## src/rtl/stopwatch_ctrl_if.sv

```systemverilog
// Signal bundle between the stopwatch controller and its neighbours:
// divider strobes and conditioned controls in, BCD time and scan outputs back.
interface stopwatch_ctrl_if;
    logic       tick_1hz;
    logic       tick_2hz;
    logic       tick_fst;
    logic       blink;
    logic       pause_btn;
    logic       clear_btn;
    logic       adj;
    logic       sel;
    logic [3:0] min_tens;
    logic [3:0] min_ones;
    logic [3:0] sec_tens;
    logic [3:0] sec_ones;
    logic [3:0] an;
    logic [3:0] digit;
    logic       running;

    modport master (
        output tick_1hz, tick_2hz, tick_fst, blink,
        output pause_btn, clear_btn, adj, sel,
        input  min_tens, min_ones, sec_tens, sec_ones,
        input  an, digit, running
    );

    modport slave (
        input  tick_1hz, tick_2hz, tick_fst, blink,
        input  pause_btn, clear_btn, adj, sel,
        output min_tens, min_ones, sec_tens, sec_ones,
        output an, digit, running
    );
endinterface

```

## src/rtl/stopwatch_ctrl.sv

```systemverilog
// MM:SS stopwatch sequencer: run/pause/clear/adjust FSM, BCD time keeping,
// and four-digit multiplexed display select with field blanking in adjust.
module stopwatch_ctrl #(
    parameter int MAX_MIN = 59
) (
    input  logic             clk,
    input  logic             rst,
    stopwatch_ctrl_if.slave  bus
);

    typedef enum logic [1:0] {IDLE, RUN, PAUSE, ADJUST} state_t;

    localparam logic [3:0] MAX_MIN_T = 4'(MAX_MIN / 10);
    localparam logic [3:0] MAX_MIN_O = 4'(MAX_MIN % 10);

    state_t     state, state_nxt;
    logic       running_r;

    logic       pause_q, pause_prev, clear_q, clear_prev;
    logic       pause_edge, clear_edge;

    logic [3:0] min_t, min_o, sec_t, sec_o;
    logic [3:0] min_t_nxt, min_o_nxt, sec_t_nxt, sec_o_nxt;
    logic       sec_inc, min_inc;
    logic       sec_at_max, min_at_max;

    logic [1:0] scan_idx;
    logic [3:0] an_r, digit_r;
    logic [3:0] an_nxt, digit_nxt;

    // Button levels are captured then compared with their previous sample,
    // so an edge becomes visible one cycle after the input rises.
    always_ff @(posedge clk or posedge rst) begin
        if (rst) begin
            pause_q    <= 1'b0;
            pause_prev <= 1'b0;
            clear_q    <= 1'b0;
            clear_prev <= 1'b0;
        end else begin
            pause_q    <= bus.pause_btn;
            pause_prev <= pause_q;
            clear_q    <= bus.clear_btn;
            clear_prev <= clear_q;
        end
    end

    assign pause_edge = pause_q & ~pause_prev;
    assign clear_edge = clear_q & ~clear_prev;

    // State register; running is registered alongside the state it mirrors.
    always_ff @(posedge clk or posedge rst) begin
        if (rst) begin
            state     <= IDLE;
            running_r <= 1'b0;
        end else begin
            state     <= state_nxt;
            running_r <= (state_nxt == RUN);
        end
    end

    // Next state: clear edge, then adj level, then pause edge.
    always_comb begin
        state_nxt = state;
        if (clear_edge) begin
            state_nxt = bus.adj ? ADJUST : IDLE;
        end else if (bus.adj) begin
            state_nxt = ADJUST;
        end else if (state == ADJUST) begin
            state_nxt = PAUSE;
        end else if (pause_edge) begin
            case (state)
                IDLE:    state_nxt = RUN;
                RUN:     state_nxt = PAUSE;
                PAUSE:   state_nxt = RUN;
                default: state_nxt = state;
            endcase
        end
    end

    assign sec_at_max = (sec_t == 4'd5) && (sec_o == 4'd9);
    assign min_at_max = (min_t == MAX_MIN_T) && (min_o == MAX_MIN_O);

    // Next time value: clear wins over any tick; the seconds-to-minutes carry
    // exists only in RUN, while adjust steps one field independently.
    always_comb begin
        sec_inc   = 1'b0;
        min_inc   = 1'b0;
        min_t_nxt = min_t;
        min_o_nxt = min_o;
        sec_t_nxt = sec_t;
        sec_o_nxt = sec_o;

        if (!clear_edge) begin
            if (state == RUN && bus.tick_1hz) begin
                sec_inc = 1'b1;
                min_inc = sec_at_max;
            end else if (state == ADJUST && bus.tick_2hz) begin
                sec_inc = bus.sel;
                min_inc = ~bus.sel;
            end
        end

        if (clear_edge) begin
            min_t_nxt = '0;
            min_o_nxt = '0;
            sec_t_nxt = '0;
            sec_o_nxt = '0;
        end else begin
            if (sec_inc) begin
                if (sec_o == 4'd9) begin
                    sec_o_nxt = '0;
                    sec_t_nxt = (sec_t == 4'd5) ? 4'd0 : sec_t + 4'd1;
                end else begin
                    sec_o_nxt = sec_o + 4'd1;
                end
            end
            if (min_inc) begin
                if (min_at_max) begin
                    min_t_nxt = '0;
                    min_o_nxt = '0;
                end else if (min_o == 4'd9) begin
                    min_o_nxt = '0;
                    min_t_nxt = min_t + 4'd1;
                end else begin
                    min_o_nxt = min_o + 4'd1;
                end
            end
        end
    end

    // Time digit registers.
    always_ff @(posedge clk or posedge rst) begin
        if (rst) begin
            min_t <= '0;
            min_o <= '0;
            sec_t <= '0;
            sec_o <= '0;
        end else begin
            min_t <= min_t_nxt;
            min_o <= min_o_nxt;
            sec_t <= sec_t_nxt;
            sec_o <= sec_o_nxt;
        end
    end

    // Digit enable and value for the current scan slot; the selected field
    // is blanked during the blank phase of blink while adjusting.
    always_comb begin
        an_nxt    = 4'b1110;
        digit_nxt = sec_o;
        case (scan_idx)
            2'd0: begin an_nxt = 4'b1110; digit_nxt = sec_o; end
            2'd1: begin an_nxt = 4'b1101; digit_nxt = sec_t; end
            2'd2: begin an_nxt = 4'b1011; digit_nxt = min_o; end
            default: begin an_nxt = 4'b0111; digit_nxt = min_t; end
        endcase
        if (state == ADJUST && bus.blink && (scan_idx[1] == ~bus.sel)) begin
            an_nxt = '1;
        end
    end

    // Scan index and registered display outputs.
    always_ff @(posedge clk or posedge rst) begin
        if (rst) begin
            scan_idx <= '0;
            an_r     <= 4'b1110;
            digit_r  <= '0;
        end else begin
            if (bus.tick_fst) begin
                scan_idx <= scan_idx + 2'd1;
            end
            an_r    <= an_nxt;
            digit_r <= digit_nxt;
        end
    end

    assign bus.min_tens = min_t;
    assign bus.min_ones = min_o;
    assign bus.sec_tens = sec_t;
    assign bus.sec_ones = sec_o;
    assign bus.an       = an_r;
    assign bus.digit    = digit_r;
    assign bus.running  = running_r;

endmodule

```

## src/flat_wrapper.sv

```systemverilog
// flat-port wrapper written by rule: the top's interface ports become plain ports
module stopwatch_ctrl_flat 
#(
    parameter int MAX_MIN = 59
)
  (clk, rst, bus_tick_1hz, bus_tick_2hz, bus_tick_fst, bus_blink, bus_pause_btn, bus_clear_btn, bus_adj, bus_sel, bus_min_tens, bus_min_ones, bus_sec_tens, bus_sec_ones, bus_an, bus_digit, bus_running);
  stopwatch_ctrl_if bus_i ();
  input  logic clk;
  input  logic rst;
  input wire logic [$bits(bus_i.tick_1hz)-1:0] bus_tick_1hz;
  input wire logic [$bits(bus_i.tick_2hz)-1:0] bus_tick_2hz;
  input wire logic [$bits(bus_i.tick_fst)-1:0] bus_tick_fst;
  input wire logic [$bits(bus_i.blink)-1:0] bus_blink;
  input wire logic [$bits(bus_i.pause_btn)-1:0] bus_pause_btn;
  input wire logic [$bits(bus_i.clear_btn)-1:0] bus_clear_btn;
  input wire logic [$bits(bus_i.adj)-1:0] bus_adj;
  input wire logic [$bits(bus_i.sel)-1:0] bus_sel;
  output wire logic [$bits(bus_i.min_tens)-1:0] bus_min_tens;
  output wire logic [$bits(bus_i.min_ones)-1:0] bus_min_ones;
  output wire logic [$bits(bus_i.sec_tens)-1:0] bus_sec_tens;
  output wire logic [$bits(bus_i.sec_ones)-1:0] bus_sec_ones;
  output wire logic [$bits(bus_i.an)-1:0] bus_an;
  output wire logic [$bits(bus_i.digit)-1:0] bus_digit;
  output wire logic [$bits(bus_i.running)-1:0] bus_running;
  assign bus_i.tick_1hz = bus_tick_1hz;
  assign bus_i.tick_2hz = bus_tick_2hz;
  assign bus_i.tick_fst = bus_tick_fst;
  assign bus_i.blink = bus_blink;
  assign bus_i.pause_btn = bus_pause_btn;
  assign bus_i.clear_btn = bus_clear_btn;
  assign bus_i.adj = bus_adj;
  assign bus_i.sel = bus_sel;
  assign bus_min_tens = bus_i.min_tens;
  assign bus_min_ones = bus_i.min_ones;
  assign bus_sec_tens = bus_i.sec_tens;
  assign bus_sec_ones = bus_i.sec_ones;
  assign bus_an = bus_i.an;
  assign bus_digit = bus_i.digit;
  assign bus_running = bus_i.running;
  stopwatch_ctrl #(.MAX_MIN(MAX_MIN)) u_core (.clk(clk), .rst(rst), .bus(bus_i));
endmodule
```

## config.mk

```make
export PLATFORM = ihp-sg13g2
export DESIGN_NAME = stopwatch_ctrl_flat
export DESIGN_NICKNAME = d
export VERILOG_FILES = /design/src/rtl/stopwatch_ctrl_if.sv /design/src/rtl/stopwatch_ctrl.sv /design/src/flat_wrapper.sv
export SDC_FILE = /design/constraint.sdc
export NUM_CORES = 1
export LEC_CHECK = 0
export ABC_AREA = 1
export ABC_CLOCK_PERIOD_IN_PS = 890
export BUFFER_PORTS_ARGS = -buffer_cell sg13g2_buf_4
export CAP_MARGIN = 40
export CORE_UTILIZATION = 42
export DETAILED_ROUTE_END_ITERATION = 12
export GPL_TIMING_DRIVEN = 0
export SLEW_MARGIN = 20
export SYNTH_ARGS = -nofsm -noshare
export SYNTH_HDL_FRONTEND = slang
export SYNTH_SLANG_ARGS = --single-unit
```

## constraint.sdc

```tcl
create_clock -name clk -period 0.89 [get_ports clk]
set_input_delay 0.0445 -clock clk [delete_from_list [all_inputs] [get_ports clk]]
set_output_delay 0.0445 -clock clk [all_outputs]
set_load 0.01 [all_outputs]
```

# After elaboration in Yosys (flattened, before gate mapping)
# Index checks and enable logic that the tools add are counted.
# op_classes
add_sub_neg	5
n_mul	0
n_div	0
n_lt_le_gt_ge	0
eq_ne	11
shifts	0
n_mux	30
bitwise_logic	5
n_reduce_logical	15
# ops
op	n
$mux 4	16
$pmux 4 s3	2
$add 4x1->4 const B	4
$mux 2	5
$eq 4x3->1 const B	2
$eq 4x4->1 const B	2
$eq 2x1->1 const B	3
$eq 2x2->1 const B	3
$logic_and 1x1->1	6
$mux 1	6
$reduce_bool 2->1	3
$logic_not 2->1	2
$pmux 2 s2	1
$reduce_and 2->1	2
$not 1->1	3
$reduce_bool 3->1	1
$add 2x1->2 const B	1
$and 1x1->1	2
$reduce_or 2->1	1
$eq 1x1->1	1
# word_totals
ff_bits	33
latch_bits	0
ramBits	0
mem_bits_ro	0
in_bits	10
output_inout_bits	25
elab_cells	79
memories	0

# Logic depth before layout (Yosys ltp)
# depth
ltp_word	8
depth_mapped	9
depth_no_buf	9

# Worst setup path after synthesis
# Ideal clock, no wire load.
# synth_path
kind	reg2reg
start	reg u_core.sec_t[2], in the netlist u_core.bus.sec_tens[2]
end	reg u_core.min_o[2], in the netlist u_core.bus.min_ones[2]
setup_time_ns	0.120
arrival_ns	0.714
required_time_ns	0.770
path_slack_ns	0.056
stages_incl_launch_ff	9
path_buffers	1
period_less_slack_ns	0.834
cell_sequence	dfrbpq_1 -> nand2_1 -> nor2_1 -> nand3_1 -> nand2_2 -> buf_8 -> inv_2 -> nand2_1 -> nand2_1
# synth_via
elab_chain_len	5
# synth_rtl
element	line	rtl
from (decl)	stopwatch_ctrl.sv:22	logic [3:0] min_t, min_o, sec_t, sec_o;
from (signal assigned)	stopwatch_ctrl.sv:141	sec_t <= sec_t_nxt;
$eq 4x3->1	stopwatch_ctrl.sv:80	assign sec_at_max = (sec_t == 4'd5) && (sec_o == 4'd9);
$logic_and 1x1->1	stopwatch_ctrl.sv:80	
$mux 1	stopwatch_ctrl.sv:94	if (state == RUN && bus.tick_1hz) begin
$mux 1	stopwatch_ctrl.sv:93	if (!clear_edge) begin
$reduce_bool 2->1 (no line)	--	
to (signal assigned)	stopwatch_ctrl.sv:140	min_o <= min_o_nxt;
to (decl)	stopwatch_ctrl.sv:22	
# Every way passes these cells.
# A chain may end at the register's enable or synchronous reset.

# Worst setup path after layout
# layout_path
start	reg u_core.state[1]
end	reg u_core.min_o[0], in the netlist u_core.bus.min_ones[0]
# layout_via
elab_chain_len	6
elab_cells_between_ends	8
cone_classes	2 x eq/ne; 3 x mux; 3 x reduce/logical
# layout_rtl
element	line	rtl
from (decl)	stopwatch_ctrl.sv:16	state_t state, state_nxt;
from (signal assigned)	stopwatch_ctrl.sv:56	state <= state_nxt;
$eq 2x2->1	stopwatch_ctrl.sv:97	end else if (state == ADJUST && bus.tick_2hz) begin
$logic_and 1x1->1	stopwatch_ctrl.sv:97	
$mux 1	stopwatch_ctrl.sv:97	
$mux 1 (*)	stopwatch_ctrl.sv:94	
$mux 1 (*)	stopwatch_ctrl.sv:93	
$reduce_bool 2->1 (no line) (*)	--	
# Every way passes the cells marked *; elsewhere a longest branch is shown, timed or not.

==> run metrics <==
Buf+Inv Stages, Crit Path=3; relative slew slack=90.8%; via count=1525; Post-Place Setup Slack=-0.551 ns; Netlist cell types=21; n_diodes=0; synthesis-stage register bit count=33; crit-path leading delay family=simple AND/OR/NAND/NOR gates; CTS tree=built; setup repair after global routing missed its margin=yes; core area=7030 um2; Final setup viols=13; 1st-iter DRT viols=96; delay of the slowest critical-path stage=0.20 ns; max-fanout violation count=0; critical path required time=0.99 ns; Final period util=106%; Tap Count=0; Max Slew Vio Count=0; Post-DP HPWL=4090 um; ANT nets after route=0; crit path cell chain=inv_2 -> nand2_2 -> nor2b_2 -> nand3_1 -> nand2_2 -> buf_8 -> buf_16 -> nand3_1 -> nand2_1; Worst IR Drop VDD=9060 uV; H-tree depth reported by CTS=3; initial antenna violation count=0; Initial Utilization=43.1%; placed cell areas=3580 um2; final hold violations=0; DRC Markers=0; Slew @ Worst Pin=0.231 ns; CTS Buffer Depth=2; CTS Buf Count=9; gr ovfl total=0; Syn Area/Cell=15.1 um2; IO buf count=34; pwr dens=1280 nW/um2; Die Footprint=14400 um2; Final min period=0.946 ns; most frequent cells in the layout=buf_4 (44), buf_1 (31), inv_1 (28), nand2_1 (28), dfrbpq_1 (22); type of the worst setup path=register to register; GRT Total Usage=5.68%; max cap viols=0; drt wl/cell=20.7 um; Startpoint Class=register; sequential share of the synthesized area=53.4%; leak pwr=201 nW; drt pass-1 iters=4; Final nets=297; layout cell share with drive strength beyond 1=37.0%; FP Rows=22; Clock Latency Late Sink=0.22 ns; Max Clk Rate=1060 MHz; area delta synth->final=42.4%; post-route insts no fill=292; vias per cell=5.22; HP Class=input pin to register; Die Span Y=120 um; status=finished, violations left; largest fanout on the critical path=8; final worst slack=-0.0557 ns; Clock Skew=0.00372 ns; Root Buffer=buf_4; failing checks=setup timing; CP max stage cell=dfrbpq_2; first-pass GRT wire length=8880 um; synthesized instance count=200; Post-Syn Area=3030 um2; clock sinks=33; # IOs=35; leading cell type in the layout, fill and taps excluded=buf_4; Critical Path AT=1.05 ns; CTS clk-pin slew, worst paths=0.04 ns; post-route cell area=4310 um2; Crit. End Element=register; yosys warns=1; DIE WIDTH=120 um; largest net degree at the start of global routing=9; syn nets=210; DP Cell Count=242; vias in the first global route=1433; Final GP Congestion=0.480; WL final=6040 um; Fillers=381
[power by group]
group / total, mW / internal (mW) / switching (mW)
sequential: 2.99 / 2.68 / 0.307
clock: 0.748 / 0.393 / 0.355
combinational: 1.78 / 0.944 / 0.834
total: 5.51 / 4.02 / 1.49
[logic make-up after synthesis]
family	share of synthesized area, %
compound gates	7.90
flops	53.4
xor+xnor	2.88
simple gates	28.9
buf+inv	6.95
[synth_stat cells]
master	n	area [um2]
nor2b_1	4	36.3
nand2_1	46	334
dfrbpq_1	33	1620
buf_8	2	47.2
inv_8	1	18.1
nor2_2	1	10.9
nor2b_2	1	12.7
nor3_1	4	36.3
nor3_2	1	16.3
inv_2	2	14.5
nor2_1	25	181
o21ai_1	9	81.6
xnor2_1	5	72.6
nand3_1	14	127
nand2_2	2	21.8
xor2_1	1	14.5
a21oi_1	9	81.6
nand2b_2	3	43.5
inv_1	24	131
nand2b_1	6	54.4
a22oi_1	7	75.9
[tightest hold or removal path: stages]
cell and delay [ns]:
buf_4 0.06, inv_1 0.03, nor3_2 0.05, nor2_1 0.05
[metrics by stage]
stage	setup TNS (ns)	utilization, %	hold slack, ns	power [mW]
6_report	-0.419	61.4	0.0834	5.51
5_1_grt	-1.32	61.4	0.0788	5.84
4_1_cts	-0.755	58.0	0.0976	5.34
3_5_place_dp	-8.70	51.0	0.137	4.43
3_3_place_gp	-8.29	50.1	0.136	4.40
2_1_floorplan	0	-	0.0767	3.68
[cell type report]
class	instances	area, um2	area share, %
Timing Repair Buffer	77	963	22.3
Clock buffer	9	131	3.03
Inverter	27	189	4.38
Multi-Input combinational cell	138	1330	30.9
Clock inverter	7	38.1	0.883
Buffer	1	23.6	0.547
Sequential cell	33	1640	37.9
[routing by layer]
layer	wire length [um]	global-route usage, %	vias up
Metal2	3380	14.8	652
Metal3	2480	8.63	29
Metal4	177	0	0
Metal5	0	0	-
Metal1	-	-	844
[worst paths after layout]
| check | start | to | slack (ns) | cells after the start |
|---|---|---|---|---|
| min reg2reg | u_core.pause_q | u_core.pause_prev | 0.21 | 0 |
| min in group asynchronous | rst | u_core.bus.min_ones[1] | 0.22 | 3 |
| max reg2reg | u_core.state[1] | u_core.bus.min_ones[0] | -0.06 | 9 |
| max | u_core.state[1] | u_core.bus.min_ones[0] | -0.06 | 9 |
| min | bus_blink | u_core.bus.an[3] | 0.08 | 4 |
| max in group asynchronous | rst | u_core.bus.min_ones[2] | 0.11 | 5 |
[repair_timing]
action,CTS,global route
hold buffers,4,0
gates resized for setup,35,28
setup buffers,11,22
pin swaps,14,8
gates cloned,0,0
endpoints found under the setup margin,19,22
hold endpoints to repair,7,0
[flip-flops by register name, indices dropped and copies added (netlist names)]
| signal | count |
|---|---|
| u_core.bus.an | 4 |
| u_core.bus.digit | 4 |
| u_core.bus.min_ones | 4 |
| u_core.bus.min_tens | 4 |
| u_core.bus.sec_ones | 4 |
| u_core.bus.sec_tens | 4 |
| u_core.scan_idx | 2 |
| u_core.state | 2 |
| u_core.bus.running | 1 |
| u_core.clear_prev | 1 |
| u_core.clear_q | 1 |
| u_core.pause_prev | 1 |
| u_core.pause_q | 1 |
Power figures use the tool's default switching activity.
